==> src/rtl/traffic_light_ctrl_n_if.sv <==
// Request/indication bundle between an intersection controller and its environment.
// The master side raises requests and watches lights; the slave side is the controller.
interface traffic_light_ctrl_n_if #(
  parameter int N_DIR = 2
);
  logic               emerg_req;
  logic [1:0]         emerg_dir;
  logic               ped_req;
  logic [2*N_DIR-1:0] light;
  logic               walk;
  logic               buzzer;
  logic [1:0]         cur_dir;
  logic               emerg_active;

  modport master (
    output emerg_req, emerg_dir, ped_req,
    input  light, walk, buzzer, cur_dir, emerg_active
  );

  modport slave (
    input  emerg_req, emerg_dir, ped_req,
    output light, walk, buzzer, cur_dir, emerg_active
  );
endinterface

==> src/rtl/traffic_light_ctrl_n.sv <==
// Round-robin N-direction traffic light controller with pedestrian phase and emergency preemption.
// Optional feature macro: TLC_PED_REQ_EN (walk phase served only on a latched ped_req).
module traffic_light_ctrl_n #(
  parameter int N_DIR    = 2,
  parameter int T_GREEN  = 30,
  parameter int T_YELLOW = 5,
  parameter int T_ALLRED = 2,
  parameter int T_WALK   = 55,
  parameter int T_CLR    = 5,
  parameter int TW       = 7
) (
  input  logic                   clk,
  input  logic                   reset,
  traffic_light_ctrl_n_if.slave  bus
);

  typedef enum logic [2:0] {
    S_GREEN, S_YELLOW, S_ALLRED, S_WALK, S_WALK_CLR, S_EMERG
  } state_t;

  localparam logic [1:0] LT_GREEN  = 2'b00;
  localparam logic [1:0] LT_YELLOW = 2'b01;
  localparam logic [1:0] LT_RED    = 2'b10;

  localparam logic [TW-1:0] GREEN_LAST  = TW'(T_GREEN - 1);
  localparam logic [TW-1:0] YELLOW_LAST = TW'(T_YELLOW - 1);
  localparam logic [TW-1:0] ALLRED_LAST = TW'(T_ALLRED - 1);
  localparam logic [TW-1:0] WALK_LAST   = TW'(T_WALK - 1);
  localparam logic [TW-1:0] CLR_LAST    = TW'(T_CLR - 1);
  localparam logic [TW-1:0] TIMER_MAX   = '1;
  localparam logic [1:0]    LAST_DIR    = 2'(N_DIR - 1);
  localparam logic [2*N_DIR-1:0] LIGHT_RST = {{(N_DIR-1){LT_RED}}, LT_GREEN};

  state_t             state_reg, state_next;
  logic [1:0]         cur_dir_reg, cur_dir_next;
  logic [TW-1:0]      timer_reg, timer_next;
  logic [TW-1:0]      timer_last;
  logic               timer_done;
  logic               post_walk_reg, post_walk_next;
  logic               ped_pending;
  logic [1:0]         edir;
  logic [2*N_DIR-1:0] light_reg, light_next;
  logic               walk_reg, walk_next;
  logic               buzzer_reg, buzzer_next;
  logic               emerg_active_reg, emerg_active_next;

  // Out-of-range emergency directions fall back to direction 0.
  assign edir = (int'(bus.emerg_dir) < N_DIR) ? bus.emerg_dir : 2'd0;

`ifdef TLC_PED_REQ_EN
  logic ped_lat_reg, ped_lat_next;

  always_comb begin
    ped_lat_next = ped_lat_reg | bus.ped_req;
    if (state_next == S_WALK && state_reg != S_WALK)
      ped_lat_next = 1'b0;
  end

  always_ff @(posedge clk) begin
    if (reset) ped_lat_reg <= 1'b0;
    else       ped_lat_reg <= ped_lat_next;
  end

  assign ped_pending = ped_lat_reg;
`else
  logic unused_ped_req;
  assign unused_ped_req = bus.ped_req;
  assign ped_pending    = 1'b1;
`endif

  always_comb begin
    timer_last = TIMER_MAX;
    case (state_reg)
      S_GREEN:    timer_last = GREEN_LAST;
      S_YELLOW:   timer_last = YELLOW_LAST;
      S_ALLRED:   timer_last = ALLRED_LAST;
      S_WALK:     timer_last = WALK_LAST;
      S_WALK_CLR: timer_last = CLR_LAST;
      default:    timer_last = TIMER_MAX;
    endcase
  end

  assign timer_done = (timer_reg == timer_last);

  // Next-state logic.
  always_comb begin
    state_next     = state_reg;
    cur_dir_next   = cur_dir_reg;
    post_walk_next = post_walk_reg;
    case (state_reg)
      S_GREEN: begin
        if (bus.emerg_req)
          state_next = (cur_dir_reg == edir) ? S_EMERG : S_YELLOW;
        else if (timer_done)
          state_next = S_YELLOW;
      end
      S_YELLOW: begin
        if (timer_done) state_next = S_ALLRED;
      end
      S_ALLRED: begin
        if (timer_done) begin
          post_walk_next = 1'b0;
          if (bus.emerg_req) begin
            state_next   = S_EMERG;
            cur_dir_next = edir;
          end else if (post_walk_reg || (cur_dir_reg == LAST_DIR && !ped_pending)) begin
            state_next   = S_GREEN;
            cur_dir_next = 2'd0;
          end else if (cur_dir_reg == LAST_DIR) begin
            state_next   = S_WALK;
          end else begin
            state_next   = S_GREEN;
            cur_dir_next = cur_dir_reg + 2'd1;
          end
        end
      end
      S_WALK: begin
        if (bus.emerg_req || timer_done) state_next = S_WALK_CLR;
      end
      S_WALK_CLR: begin
        if (timer_done) begin
          if (bus.emerg_req) begin
            // Remember the walk was already served so a release during ALLRED resumes at GREEN(0).
            state_next     = S_ALLRED;
            post_walk_next = 1'b1;
          end else begin
            state_next   = S_GREEN;
            cur_dir_next = 2'd0;
          end
        end
      end
      S_EMERG: begin
        if (!bus.emerg_req || edir != cur_dir_reg) state_next = S_YELLOW;
      end
      default: begin
        state_next   = S_GREEN;
        cur_dir_next = 2'd0;
      end
    endcase

    if (state_next != state_reg || state_reg == S_EMERG)
      timer_next = '0;
    else if (timer_reg == TIMER_MAX)
      timer_next = timer_reg;
    else
      timer_next = timer_reg + 1'b1;
  end

  // Outputs are decoded from the upcoming state so the registered copy matches the state.
  always_comb begin
    walk_next         = (state_next == S_WALK) || (state_next == S_WALK_CLR);
    buzzer_next       = (state_next == S_WALK_CLR);
    emerg_active_next = (state_next == S_EMERG);
  end

  for (genvar gi = 0; gi < N_DIR; gi++) begin : g_light
    assign light_next[2*gi +: 2] =
      (cur_dir_next != 2'(gi))                             ? LT_RED    :
      (state_next == S_GREEN || state_next == S_EMERG)     ? LT_GREEN  :
      (state_next == S_YELLOW)                             ? LT_YELLOW : LT_RED;
  end

  always_ff @(posedge clk) begin
    if (reset) begin
      state_reg        <= S_GREEN;
      cur_dir_reg      <= 2'd0;
      timer_reg        <= '0;
      post_walk_reg    <= 1'b0;
      light_reg        <= LIGHT_RST;
      walk_reg         <= 1'b0;
      buzzer_reg       <= 1'b0;
      emerg_active_reg <= 1'b0;
    end else begin
      state_reg        <= state_next;
      cur_dir_reg      <= cur_dir_next;
      timer_reg        <= timer_next;
      post_walk_reg    <= post_walk_next;
      light_reg        <= light_next;
      walk_reg         <= walk_next;
      buzzer_reg       <= buzzer_next;
      emerg_active_reg <= emerg_active_next;
    end
  end

  assign bus.light        = light_reg;
  assign bus.walk         = walk_reg;
  assign bus.buzzer       = buzzer_reg;
  assign bus.cur_dir      = cur_dir_reg;
  assign bus.emerg_active = emerg_active_reg;

endmodule

==> src/flat_wrapper.sv <==
// flat-port wrapper written by rule: the top's interface ports become plain ports
module traffic_light_ctrl_n_flat 
#(
  parameter int N_DIR    = 2,
  parameter int T_GREEN  = 30,
  parameter int T_YELLOW = 5,
  parameter int T_ALLRED = 2,
  parameter int T_WALK   = 55,
  parameter int T_CLR    = 5,
  parameter int TW       = 7
)
  (clk, reset, bus_emerg_req, bus_emerg_dir, bus_ped_req, bus_light, bus_walk, bus_buzzer, bus_cur_dir, bus_emerg_active);
  traffic_light_ctrl_n_if #(.N_DIR(N_DIR)) bus_i ();
  input  logic clk;
  input  logic reset;
  input wire logic [$bits(bus_i.emerg_req)-1:0] bus_emerg_req;
  input wire logic [$bits(bus_i.emerg_dir)-1:0] bus_emerg_dir;
  input wire logic [$bits(bus_i.ped_req)-1:0] bus_ped_req;
  output wire logic [$bits(bus_i.light)-1:0] bus_light;
  output wire logic [$bits(bus_i.walk)-1:0] bus_walk;
  output wire logic [$bits(bus_i.buzzer)-1:0] bus_buzzer;
  output wire logic [$bits(bus_i.cur_dir)-1:0] bus_cur_dir;
  output wire logic [$bits(bus_i.emerg_active)-1:0] bus_emerg_active;
  assign bus_i.emerg_req = bus_emerg_req;
  assign bus_i.emerg_dir = bus_emerg_dir;
  assign bus_i.ped_req = bus_ped_req;
  assign bus_light = bus_i.light;
  assign bus_walk = bus_i.walk;
  assign bus_buzzer = bus_i.buzzer;
  assign bus_cur_dir = bus_i.cur_dir;
  assign bus_emerg_active = bus_i.emerg_active;
  traffic_light_ctrl_n #(.N_DIR(N_DIR), .T_GREEN(T_GREEN), .T_YELLOW(T_YELLOW), .T_ALLRED(T_ALLRED), .T_WALK(T_WALK), .T_CLR(T_CLR), .TW(TW)) u_core (.clk(clk), .reset(reset), .bus(bus_i));
endmodule
==> config.mk <==
export PLATFORM = ihp-sg13g2
export DESIGN_NAME = traffic_light_ctrl_n_flat
export DESIGN_NICKNAME = d
export VERILOG_FILES = /design/src/rtl/traffic_light_ctrl_n_if.sv /design/src/rtl/traffic_light_ctrl_n.sv /design/src/flat_wrapper.sv
export SDC_FILE = /design/constraint.sdc
export NUM_CORES = 1
export LEC_CHECK = 0
export BUFFER_PORTS_ARGS = -buffer_cell sg13g2_buf_2
export CAP_MARGIN = 10
export CORE_MARGIN = 20
export CORE_UTILIZATION = 55
export CTS_CLUSTER_SIZE = 7
export DETAILED_ROUTE_END_ITERATION = 10
export PLACE_DENSITY = 0.8
export SLEW_MARGIN = 10
export SYNTH_ARGS = -nofsm -noshare
export SYNTH_HDL_FRONTEND = slang
export SYNTH_SLANG_ARGS = --single-unit
==> constraint.sdc <==
create_clock -name clk -period 4.8 [get_ports clk]
set_input_delay 0 -clock clk [delete_from_list [all_inputs] [get_ports clk]]
set_output_delay 0 -clock clk [all_outputs]
set_load 0.05 [all_outputs]
======== Yosys cells after proc, flatten, opt, wreduce, memory -nomap -nowiden ========
Cells that the tools add are included.
cells by class
  reduce and logical (&&, ||, !) cells .... 16
  $add $sub $neg .......................... 2
  muxes and demuxes ....................... 29
  magnitude comparators ................... 1
  equality and inequality tests ........... 19
operator list
  operator               number
  $mux W3                10
  $pmux W7 S4            1
  $mux W2                12
  $pmux W3 S6            1
  $eq A3 B3 Y1 const B   4
  $eq A3 B2 Y1 const B   3
  $reduce_or A2 Y1       4
  $add A7 B1 Y7 const B  1
  $eq A7 B7 Y1           1
  $eq A7 B7 Y1 const B   1
  $eq A3 B1 Y1 const B   2
  $logic_not A3 Y1       2
  $ne A2 B1 Y1 const B   3
  $pmux W2 S3            1
  $logic_or A1 B1 Y1     5
  $reduce_and A4 Y1      1
  $reduce_bool A2 Y1     2
  $reduce_or A4 Y1       1
  $mux W1                3
  $ne A3 B3 Y1           1
  $add A2 B1 Y2 const B  1
  $eq A2 B1 Y1 const B   1
  $eq A2 B2 Y1           1
  $lt A2 B2 Y1 const B   1
  other kinds (4)        4
word-level totals
  output and inout port bits .............. 9
  register bits ........................... 20
  input bits .............................. 6
  word-level logic and storage cells ...... 77

======== Longest topological paths before layout ========
Gate-level depths: netlist of run 1.
  depth after elaboration ................. 11
  mapped depth ............................ 11
  gate-level depth less buffers ........... 8

======== Worst setup path before layout of run 1 ========
OpenSTA, ideal clock, no wires.
  path type ............................... flip-flop to flip-flop
  start point ............................. register u_core.state_reg[0]
  end point ............................... register u_core.light_reg[0] (netlist: u_core.bus.light[0])
  period minus slack after synthesis ...... 1,655 ps
  arrival time ............................ 1,535 ps
  path buffers ............................ 3
  path slack .............................. 3,145 ps
  required time ........................... 4,680 ps
  setup time .............................. 120 ps
  cell stages (with the launch flop) ...... 12
  cell sequence ........................... dfrbpq_1 buf_8 xor2_1 a221oi_1 or3_1 a221oi_1 buf_4 buf_8 nand2_2 a221oi_1 and4_1 and4_1
between the ends
  word-level cells in the longest chain between the ends .. 10
  elaborated cells on any way between the ends .. 30
  those cells by class .................... eq/ne: 8; mux: 14; reduce/logical: 8
ends and longest elaborated chain
  what                                           RTL line                                                  text
  start: declaration                             traffic_light_ctrl_n.sv:34                                state_t state_reg, state_next;
  start signal: assignment                       traffic_light_ctrl_n.sv:174                               state_reg <= state_next;
  $eq A3 B1 Y1 or $eq A3 B3 Y1 (tied branches)   traffic_light_ctrl_n.sv:73, traffic_light_ctrl_n.sv:90
  $reduce_or A2 Y1 (no source line)              n/a
  $pmux W7 S4                                    traffic_light_ctrl_n.sv:73                                case (state_reg)
  $eq A7 B7 Y1                                   traffic_light_ctrl_n.sv:83                                assign timer_done = (timer_reg == timer_last);
  $mux W3 or $logic_or A1 B1 Y1 (tied branches)  traffic_light_ctrl_n.sv:94, traffic_light_ctrl_n.sv:118
  $mux W3, on equally long branches              traffic_light_ctrl_n.sv:92, traffic_light_ctrl_n.sv:118
  $pmux W3 S6                                    traffic_light_ctrl_n.sv:90                                case (state_reg)
  $eq A3 B1 Y1 (tied with other cells)           traffic_light_ctrl_n.sv:160                               (state_next == S_YELLOW) ? LT_YELLOW : LT_RED;
  $mux W2 or $logic_or A1 B1 Y1 (tied branches)  traffic_light_ctrl_n.sv:160, traffic_light_ctrl_n.sv:159
  $mux W2                                        n/a
  end signal: assignment                         traffic_light_ctrl_n.sv:178                               light_reg <= light_next;
  end: declaration                               traffic_light_ctrl_n.sv:42                                logic [2*N_DIR-1:0] light_reg, light_next;
Parallel ways exist; a longest one is shown, timed or not.
A chain may end at the register's enable or synchronous reset.

======== Worst setup path after layout of run 1 ========
  start point ............................. register u_core.state_reg[2]
  end point ............................... register u_core.light_reg[0] (netlist: u_core.bus.light[0])
Same word-level chain as after synthesis.

==> results.sh, run 1 <==
export IMPL_status="finished, final reports clean"
export IMPL_rr_startpoint="u_core.state_reg[2]"
export IMPL_wl_metal2_mm=2.32
export IMPL_tritoncts="done"
export IMPL_grt_total_usage_pct=5.63
export IMPL_final_layout_size_suffix_gt1_share_pct=12.4
export IMPL_ys_ff_latch=20
export IMPL_start_kind="register"
export IMPL_grt_pass1_wl_mm=7.70
export IMPL_dieArea_mm2=0.0117
export IMPL_dpl_hpwl_mm=3.56
export IMPL_via_per_inst=6.45
export IMPL_cts_inserted_buffers=5
export IMPL_dp_cells=204
export IMPL_fmax_mhz=412
export IMPL_core_mm2=0.00435
export IMPL_total_power_uw=347
export IMPL_fin_tns_setup_ns=0
export IMPL_combPwrFrac_pct=16.0
export IMPL_slew_headroom_pct=77.2
export IMPL_post_cts_setup_buffer_count=0
export IMPL_cts_root_buf="buf_2"
export IMPL_synth_cell_type_count=34
export IMPL_hold_class="in -> reg"
export IMPL_clkTransAtPathRegs_ns=0.06
export IMPL_power_frac_seq_pct=68.1
export IMPL_ctsHoldBuffers=1
export IMPL_maxUsedRoutingLayer="Metal4"
export IMPL_fill_cells=232
export IMPL_wl_metal4_um=292
export IMPL_place_gp_congestion=0.486
export IMPL_drc=0
export IMPL_min_period_ns=2.43
export IMPL_antennaDiodeCount=0
export IMPL_clock_path_buffers=2
export IMPL_io_pin_count=15
export IMPL_ir_worst_vdd_v=0.00143
export IMPL_critical_path_class="reg -> reg"
export IMPL_io_buffer_count=13
export IMPL_drt_pass1_iter_count=4
export IMPL_period_share_pct=50.6
export IMPL_multi_input_comb_area_mm2=0.00138
export IMPL_cts_sinks=20
export IMPL_fanout_violations=0
export IMPL_drt_wl_total_mm=4.54
export IMPL_routedWlPerCell_um=21.6
export IMPL_num_rows=17
export IMPL_yosysSeqAreaShare_pct=38.4
export IMPL_r2r_end="u_core.bus.light[0]"
export IMPL_place_area_mm2=0.00275
export IMPL_crit_fanout=8
export IMPL_layout_setup_ws_ns=2.37
export IMPL_drtIter0Drc=91
export IMPL_cellLeakagePower_nw=108
export IMPL_setup_viol=0
export IMPL_hold_slack_ns=0.184
export IMPL_stdcell_area_mm2=0.00281
export IMPL_netlist_instances=170
export IMPL_maxCapViolCount=0
export IMPL_antenna_found_initial=0
export IMPL_synth_warning_count=1
export IMPL_metal3RoutedLength_mm=1.92
export IMPL_tap_cells=0
export IMPL_max_slew_worst_pin_slew_ns=0.573
export IMPL_dp_slack_ns=2.46
export IMPL_die_width_um=108
export IMPL_syn_cell_area_mm2=0.00255
export IMPL_finalHoldViolations=0
export IMPL_grt_ovfl_total=0
export IMPL_largest_reg_flops=7
export IMPL_clock_latency_ns=0.19
export IMPL_hold_end="u_core.post_walk_reg"
export IMPL_grt_max_degree=9
export IMPL_cts_htree_levels=2
export IMPL_cts_resized=0
export IMPL_fin_cells=210
export IMPL_whs_path_depth=4
export IMPL_internal_power_uw=274
export IMPL_reg2reg_slack_ns=2.37
export IMPL_final_util_pct=64.5
export IMPL_pwr_share_clk_pct=15.9
export IMPL_hold_start="bus_emerg_req"
export IMPL_die_y_um=108
export IMPL_first_global_vias=1319
export IMPL_rsz0062_at_grt="false"
export IMPL_reg2regPathDepth=10
export IMPL_maxSlewViolCount=0
export IMPL_cp_end_kind="register"
export IMPL_ant_nets=0
export IMPL_seqCellArea_um2=980
export IMPL_crit_family="compound AO/OA/AOI/OAI gates"
export IMPL_crit_chain="buf_1, nor2b_2, or2_1, a22oi_1, a221oi_1, buf_1, a21o_1, a21o_1, and4_1, and4_1"
export IMPL_vias=1355
export IMPL_p_sw_uw=73.0
export IMPL_synth_avg_cell_area_um2=15.0
export IMPL_worstPathArrival_ns=2.50
export IMPL_worst_path_buf_inv=2
export IMPL_power_density_mw_per_mm2=124
export IMPL_nets=218
export IMPL_start_util_pct=58.7
export IMPL_required_ns=4.88
export IMPL_clock_skew_ns=0.00464
export IMPL_swShare_pct=21.0
export IMPL_critPathSlowestCell="a221oi_1"
export IMPL_max_stage_delay_ns=0.51
export IMPL_areaGrowthSynthToFinish_pct=9.87
## cells in the mapped netlist
| cell type | n | area (um^2) |
|---|---|---|
| buf_8 | 4 | 94.3 |
| xor2_1 | 2 | 29.0 |
| xnor2_1 | 4 | 58.1 |
| inv_2 | 1 | 7.26 |
| nand3b_1 | 3 | 38.1 |
| o21ai_1 | 8 | 72.6 |
| and4_1 | 5 | 72.6 |
| mux2_2 | 1 | 20.0 |
| or2_1 | 4 | 36.3 |
| nand2b_1 | 6 | 54.4 |
| buf_1 | 2 | 14.5 |
| nor4_1 | 6 | 65.3 |
| tiehi | 1 | 7.26 |
| nand2_2 | 1 | 10.9 |
| or3_1 | 1 | 12.7 |
| nor2b_1 | 6 | 54.4 |
| nor2b_2 | 2 | 25.4 |
| nand2_1 | 11 | 79.8 |
| a221oi_1 | 8 | 116 |
| nor3_1 | 1 | 9.07 |
| nor2_1 | 11 | 79.8 |
| a22oi_1 | 5 | 54.2 |
| nand4_1 | 1 | 10.9 |
| nor4_2 | 1 | 21.8 |
| buf_4 | 2 | 29.0 |
| and2_1 | 13 | 118 |
| nand3_1 | 8 | 72.6 |
| dfrbpq_1 | 20 | 980 |
| and3_1 | 6 | 76.2 |
| or4_1 | 1 | 14.5 |
| a21o_1 | 5 | 63.5 |
| or2_2 | 2 | 21.8 |
| a21oi_1 | 10 | 90.7 |
| inv_1 | 8 | 43.5 |
## layout by cell type (no fill, tap or decap), drive strengths merged
cell type	instances
buf	28
and2	13
dlygate4sd3	1
nand3	8
dfrbpq	20
xor2	2
and4	5
nand2	12
nor2b	8
or2	6
nor4	7
a221oi	8
nor3	1
tiehi	20
or4	1
mux2	1
a21oi	10
nand4	1
xnor2	4
o21ai	8
or3	1
and3	6
nor2	11
nand3b	3
a21o	5
a22oi	5
inv	9
nand2b	6
## cell families (layout without fill, tap and decap cells)
logic type,after synthesis,count (layout),share of synthesized area (%)
and+or+nand+nor,89,89,34.2
xor gates and xnor gates,6,6,3.41
DFF,20,20,38.4
buffers and inverters,17,38,7.39
AOI/OAI and AO/OA,36,36,15.5
other,1,20,0.284
muxes,1,1,0.781
## final cells by class
class	instances	area share, %
Multi-Input combinational cell	132	49.1
Sequential cell	20	34.9
Timing Repair Buffer	24	7.37
Tie cell	20	5.17
Inverter	9	1.81
Clock buffer	5	1.62
## how the worst max path moves through the flow
stage / endpoint / start / cells after the start / slack [ns]
2_1_floorplan: u_core.bus.light[0] / u_core.state_reg[0] / 11 / 3.15
3_3_place_gp: u_core.bus.light[0] / u_core.state_reg[2] / 10 / 2.50
3_5_place_dp: u_core.bus.light[0] / u_core.state_reg[2] / 10 / 2.46
4_1_cts: u_core.bus.light[0] / u_core.state_reg[2] / 10 / 2.41
5_1_grt: u_core.bus.light[0] / u_core.state_reg[2] / 10 / 2.21
6_report: u_core.bus.light[0] / u_core.state_reg[2] / 10 / 2.37
## tightest hold or removal path, cell delays in order
cell and delay, ns:
buf_2 0.07, buf_1 0.14, nand3_1 0.07, a221oi_1 0.06
## per-layer routing
| layer | global-route usage [%] | up-vias |
|---|---|---|
| Metal5 | 0 | - |
| Metal2 | 14.8 | 618 |
| Metal3 | 7.98 | 54 |
| Metal1 | - | 683 |
| Metal4 | 0.688 | 0 |
## power groups by stage
| stage | Sequential, mW | Clock, mW | Combinational (mW) |
|---|---|---|---|
| 3_3_place_gp | 0.240 | 0 | 0.0521 |
| 3_5_place_dp | 0.240 | 0 | 0.0542 |
| 4_1_cts | 0.236 | 0.0572 | 0.0549 |
| 5_1_grt | 0.236 | 0.0619 | 0.0614 |
| 2_1_floorplan | 0.245 | 0 | 0.0377 |
| 6_report | 0.236 | 0.0552 | 0.0555 |
Note: power is estimated with default switching activity, not from simulation.
==> inputs of run 2 (changes only) <==
==> constraint.sdc (replaced) <==
create_clock -name clk -period 2.3 [get_ports clk]
set_input_delay 0 -clock clk [delete_from_list [all_inputs] [get_ports clk]]
set_output_delay 0 -clock clk [all_outputs]
set_load 0.05 [all_outputs]
==> run 2 against run 1 <==
Against the previous run: setup slack worse by 2.2 ns; sequential cell count unchanged; cell area up 1.9%; clock-buffer cell count unchanged; register-to-register slack worse by 2.2 ns; clock power up 120%; largest power group unchanged; final cell count up 3.3%; clock skew up 0.0040 ns.
==> results.sh, run 2 (synthesized netlist as in run 1, its figures left out) <==
export IMPL_status="finished, final reports clean"
export IMPL_power_frac_seq_pct=67.7
export IMPL_metal3RoutedLength_mm=1.99
export IMPL_tritoncts="done"
export IMPL_grt_pass1_wl_mm=7.39
export IMPL_combPwrFrac_pct=15.9
export IMPL_clock_path_buffers=2
export IMPL_min_period_ns=2.12
export IMPL_drt_wl_total_mm=4.59
export IMPL_routedWlPerCell_um=21.1
export IMPL_worstPathArrival_ns=2.18
export IMPL_via_per_inst=6.28
export IMPL_start_util_pct=58.7
export IMPL_clkTransAtPathRegs_ns=0.06
export IMPL_tap_cells=0
export IMPL_cts_resized=0
export IMPL_first_global_vias=1264
export IMPL_swShare_pct=21.6
export IMPL_place_gp_congestion=0.486
export IMPL_die_width_um=108
export IMPL_grt_max_degree=9
export IMPL_finalHoldViolations=0
export IMPL_die_y_um=108
export IMPL_p_sw_uw=157
export IMPL_nets=225
export IMPL_critical_path_class="reg -> reg"
export IMPL_ir_worst_vdd_v=0.00266
export IMPL_rsz0062_at_grt="false"
export IMPL_crit_fanout=7
export IMPL_dieArea_mm2=0.0117
export IMPL_power_density_mw_per_mm2=255
export IMPL_mostFrequentLayoutCells="dfrbpq_1, tiehi, buf_2, buf_1, and2_1"
export IMPL_cp_end_kind="register"
export IMPL_antennaDiodeCount=0
export IMPL_fin_tns_setup_ns=0
export IMPL_cts_inserted_buffers=5
export IMPL_maxSlewViolCount=0
export IMPL_wl_metal2_mm=2.32
export IMPL_slew_headroom_pct=88.4
export IMPL_antenna_found_initial=0
export IMPL_setup_viol=0
export IMPL_fmax_mhz=472
export IMPL_grt_ovfl_total=0
export IMPL_hold_class="in -> reg"
export IMPL_io_buffer_count=13
export IMPL_cellLeakagePower_nw=103
export IMPL_maxCapViolCount=0
export IMPL_start_kind="register"
export IMPL_num_rows=17
export IMPL_clock_latency_ns=0.19
export IMPL_internal_power_uw=572
export IMPL_clock_skew_ns=0.00864
export IMPL_core_mm2=0.00435
export IMPL_wl_metal4_um=253
export IMPL_drt_pass1_iter_count=4
export IMPL_final_layout_size_suffix_gt1_share_pct=12.4
export IMPL_vias=1363
export IMPL_drtIter0Drc=133
export IMPL_io_pin_count=15
export IMPL_period_share_pct=92.1
export IMPL_grt_total_usage_pct=5.45
export IMPL_cts_htree_levels=2
export IMPL_hold_slack_ns=0.178
export IMPL_dpl_hpwl_mm=3.58
export IMPL_pwr_share_clk_pct=16.3
export IMPL_required_ns=2.37
export IMPL_largest_reg_flops=7
export IMPL_max_slew_worst_pin_slew_ns=0.290
export IMPL_cts_root_buf="buf_2"
export IMPL_fanout_violations=0
export IMPL_fill_cells=235
export IMPL_cts_sinks=20
export IMPL_drc=0
export IMPL_areaGrowthSynthToFinish_pct=11.9
export IMPL_ant_nets=0
run 2: cell types whose count changed in the layout (fill, tap and decap cells not counted), sizes merged:
cell	delta
buf	+7
run 2: final timing paths:
| check | from | end | slack [ns] | cells after the start |
|---|---|---|---|---|
| worst max-delay path | u_core.state_reg[2] | u_core.bus.light[0] | 0.18 | 10 |
| worst min-delay path | bus_emerg_req | u_core.post_walk_reg | 0.18 | 4 |
| worst max register to register | u_core.state_reg[2] | u_core.bus.light[0] | 0.18 | 10 |
| worst min register to register | u_core.post_walk_reg | u_core.post_walk_reg | 0.36 | 2 |
run 2: stage by stage:
stage / std cells / worst slack [ns] / utilization (%) / instance area (um^2) / power, mW
final: 217 / 0.181 / 65.7 / 2860 / 0.729
after global routing: 217 / 0.0713 / 65.7 / 2860 / 0.758
after CTS: 214 / 0.121 / 65.2 / 2840 / 0.731
after detailed placement: 208 / 0.156 / 63.8 / 2770 / 0.615
after global placement: 208 / 0.245 / 63.8 / 2770 / 0.610
after floorplan: 189 / 0.645 / - / 2690 / 0.591
run 2: critical path, stage by stage, from the launching register on:
cell and delay [ns]:
dfrbpq_1 0.27, buf_1 0.18, nand2b_1 0.11, nor4_1 0.18
nor4_2 0.11, a221oi_1 0.30, buf_1 0.21, a21o_1 0.15
a21o_1 0.13, and4_1 0.18, and4_1 0.18
run 2: repair_timing:
item | 4_1_cts | 5_1_grt
hold buffers | 1 | 0
hold endpoints to repair | 3 | 0
endpoints found under the setup margin | 0 | 8
setup buffers | 0 | 3
run 2: per-layer routing:
layer	global-route usage [%]	share of wire, %	vias up
Metal1	-	-	691
Metal2	13.8	51	610
Metal3	8.64	43	58
Metal4	0.0809	5.5	4
Metal5	0	0.46	-
run 2: power by group through the flow:
stage                     registers [mW]  clock network, mW  logic (mW)
final                              0.494              0.119       0.116
after global routing               0.494              0.137       0.127
after CTS                          0.493              0.123       0.115
after detailed placement           0.502                  0       0.113
after global placement             0.502                  0       0.109
after floorplan                    0.512                  0      0.0786
run 2: area by class of cell:
class | count | area [um^2] | share of cell area (%)
clock buffer | 5 | 45.4 | 1.59
multi-input combinational | 132 | 1380 | 48.2
inverter | 9 | 50.8 | 1.78
tie | 20 | 145 | 5.08
sequential | 20 | 980 | 34.3
timing repair buffer | 31 | 259 | 9.07
==> inputs of run 3 (changes only) <==
--- a/config.mk
+++ b/config.mk
@@ -11,7 +11,7 @@
 export CORE_UTILIZATION = 55
 export CTS_CLUSTER_SIZE = 7
 export DETAILED_ROUTE_END_ITERATION = 10
-export PLACE_DENSITY = 0.8
+export PLACE_DENSITY = 0.88
 export SLEW_MARGIN = 10
 export SYNTH_ARGS = -nofsm -noshare
 export SYNTH_HDL_FRONTEND = slang
==> run 3 against run 2 <==
Against the previous run: first-iteration DRC count up 26%; combinational power about the same; total power down 0.25%; maximum frequency about the same; sequential power about the same; worst hold slack better by 0.0016 ns; non-clock buffer count down 4; clock-buffer cell count unchanged; clock skew up 0.0030 ns; sequential cell count unchanged; clock power down 3%; highest routed layer unchanged; via count up 0.66%.
==> results.sh, run 3 (synthesized netlist as in run 1, its figures left out) <==
export IMPL_seqCellArea_um2=980
export IMPL_num_rows=17
export IMPL_status="finished, final reports clean"
export IMPL_tritoncts="done"
export IMPL_final_layout_size_suffix_gt1_share_pct=13.1
export IMPL_clock_skew_ns=0.0116
export IMPL_antenna_found_initial=0
export IMPL_crit_family="compound AO/OA/AOI/OAI gates"
export IMPL_crit_chain="buf_1, nor2b_1, a22oi_1, nand3b_1, a221oi_1, buf_1, buf_1, o21ai_1, o21ai_1, or2_1, a21oi_1"
export IMPL_power_density_mw_per_mm2=257
export IMPL_place_gp_congestion=0.499
export IMPL_grt_pass1_wl_mm=7.88
export IMPL_maxSlewViolCount=0
export IMPL_start_kind="register"
export IMPL_min_period_ns=2.12
export IMPL_vias=1372
export IMPL_drt_pass1_iter_count=4
export IMPL_start_util_pct=58.7
export IMPL_cts_htree_levels=2
export IMPL_critPathSlowestCell="dfrbpq_1"
export IMPL_crit_fanout=8
export IMPL_dp_cells=205
export IMPL_grt_ovfl_total=0
export IMPL_fill_cells=225
export IMPL_crit_path_frequent_cell="buf_1"
export IMPL_clkTransAtPathRegs_ns=0.06
export IMPL_areaGrowthSynthToFinish_pct=10.9
export IMPL_slew_headroom_pct=90.4
export IMPL_dpl_hpwl_mm=3.67
export IMPL_antennaDiodeCount=0
export IMPL_hold_class="in -> reg"
export IMPL_tap_cells=0
export IMPL_core_mm2=0.00435
export IMPL_wl_metal4_um=315
export IMPL_maxCapViolCount=0
export IMPL_io_pin_count=15
export IMPL_nets=221
export IMPL_fanout_violations=0
export IMPL_max_stage_delay_ns=0.27
export IMPL_worstSetupEndpoint="u_core.bus.light[1]"
export IMPL_cellLeakagePower_nw=107
export IMPL_clock_latency_ns=0.19
export IMPL_multi_input_comb_area_mm2=0.00138
export IMPL_metal3RoutedLength_mm=1.95
export IMPL_final_util_pct=65.1
export IMPL_dieArea_mm2=0.0117
export IMPL_critical_path_class="reg -> reg"
export IMPL_worst_path_buf_inv=3
export IMPL_drtIter0Drc=167
export IMPL_cts_inserted_buffers=5
export IMPL_cts_root_buf="buf_2"
export IMPL_drt_wl_total_mm=4.69
export IMPL_period_share_pct=92.1
export IMPL_r2r_end="u_core.bus.light[1]"
export IMPL_fin_tns_setup_ns=0
export IMPL_max_slew_worst_pin_slew_ns=0.242
export IMPL_mostFrequentLayoutCells="buf_2, dfrbpq_1, tiehi, and2_1"
export IMPL_ant_nets=0
export IMPL_largest_reg_flops=7
export IMPL_routedWlPerCell_um=22.0
export IMPL_wl_metal2_mm=2.42
export IMPL_fin_cells=213
export IMPL_reg2reg_slack_ns=0.18
export IMPL_rr_startpoint="u_core.state_reg[1]"
export IMPL_finalHoldViolations=0
export IMPL_grt_total_usage_pct=5.76
export IMPL_io_buffer_count=13
export IMPL_ir_worst_vdd_v=0.00339
export IMPL_first_global_vias=1350
export IMPL_required_ns=2.36
export IMPL_worstPathArrival_ns=2.17
export IMPL_die_width_um=108
export IMPL_reg2regPathDepth=11
export IMPL_via_per_inst=6.44
export IMPL_cts_sinks=20
export IMPL_crit_cells=11
export IMPL_setup_viol=0
export IMPL_fmax_mhz=472
export IMPL_die_y_um=108
export IMPL_drc=0
export IMPL_cp_end_kind="register"
export IMPL_total_power_uw=727
export IMPL_rsz0062_at_grt="false"
export IMPL_grt_max_degree=9
export IMPL_clock_path_buffers=2
export IMPL_critPathLaunch="u_core.state_reg[1]"
[run 3: layout make-up]
type                            instances  area share [%]
Sequential cell                        20            34.6
Clock buffer                            5            1.60
Timing Repair Buffer                   27            8.20
Multi-Input combinational cell        132            48.7
Inverter                                9            1.79
Tie cell                               20            5.12
[run 3: worst register-to-register path, delay by kind of cell, from the launching register on]
kind	cells	stage delay, ns
compound gates	5	0.68
flops	1	0.27
buf+inv	3	0.57
simple gates	3	0.46
[run 3: how the worst min path moves through the flow]
| stage | start | end | slack, ns | depth (start not counted) |
|---|---|---|---|---|
| 6_report | bus_emerg_req | u_core.post_walk_reg | 0.18 | 4 |
| 5_1_grt | bus_emerg_req | u_core.post_walk_reg | 0.18 | 4 |
| 4_1_cts | bus_emerg_req | u_core.post_walk_reg | 0.16 | 4 |
| 3_5_place_dp | reset | u_core.state_reg[2] | 0.17 | 2 |
| 3_3_place_gp | reset | u_core.state_reg[2] | 0.16 | 2 |
| 2_1_floorplan | reset | u_core.bus.walk | 0.22 | 2 |
[run 3: metal layers]
metal | up-vias | track usage [%] | part of all wire (%)
Metal1 | 686 | - | -
Metal4 | 2 | 0.243 | 6.7
Metal3 | 72 | 8.28 | 41
Metal2 | 612 | 15.5 | 52
Metal5 | - | 0 | 0.21
[run 3: metrics by stage]
step / instance area, um^2 / hold slack, ns / setup slack, ns
4_1_cts: 2820 / 0.161 / 0.141
6_report: 2830 / 0.179 / 0.182
3_3_place_gp: 2750 / 0.163 / 0.269
3_5_place_dp: 2750 / 0.168 / 0.169
2_1_floorplan: 2690 / 0.216 / 0.645
5_1_grt: 2830 / 0.175 / 0.0450
[run 3: power breakdown]
group / total [mW] / internal [mW] / switching [mW]
Sequential: 0.495 / 0.485 / 0.0105
Clock: 0.115 / 0.0433 / 0.0720
Combinational: 0.117 / 0.0448 / 0.0718
[run 3: timing repair]
item	in CTS	in global routing
hold buffers	1	0
hold endpoints to repair	3	0
endpoints found under the setup margin	0	9
gates resized for setup	0	0
setup buffers	0	2
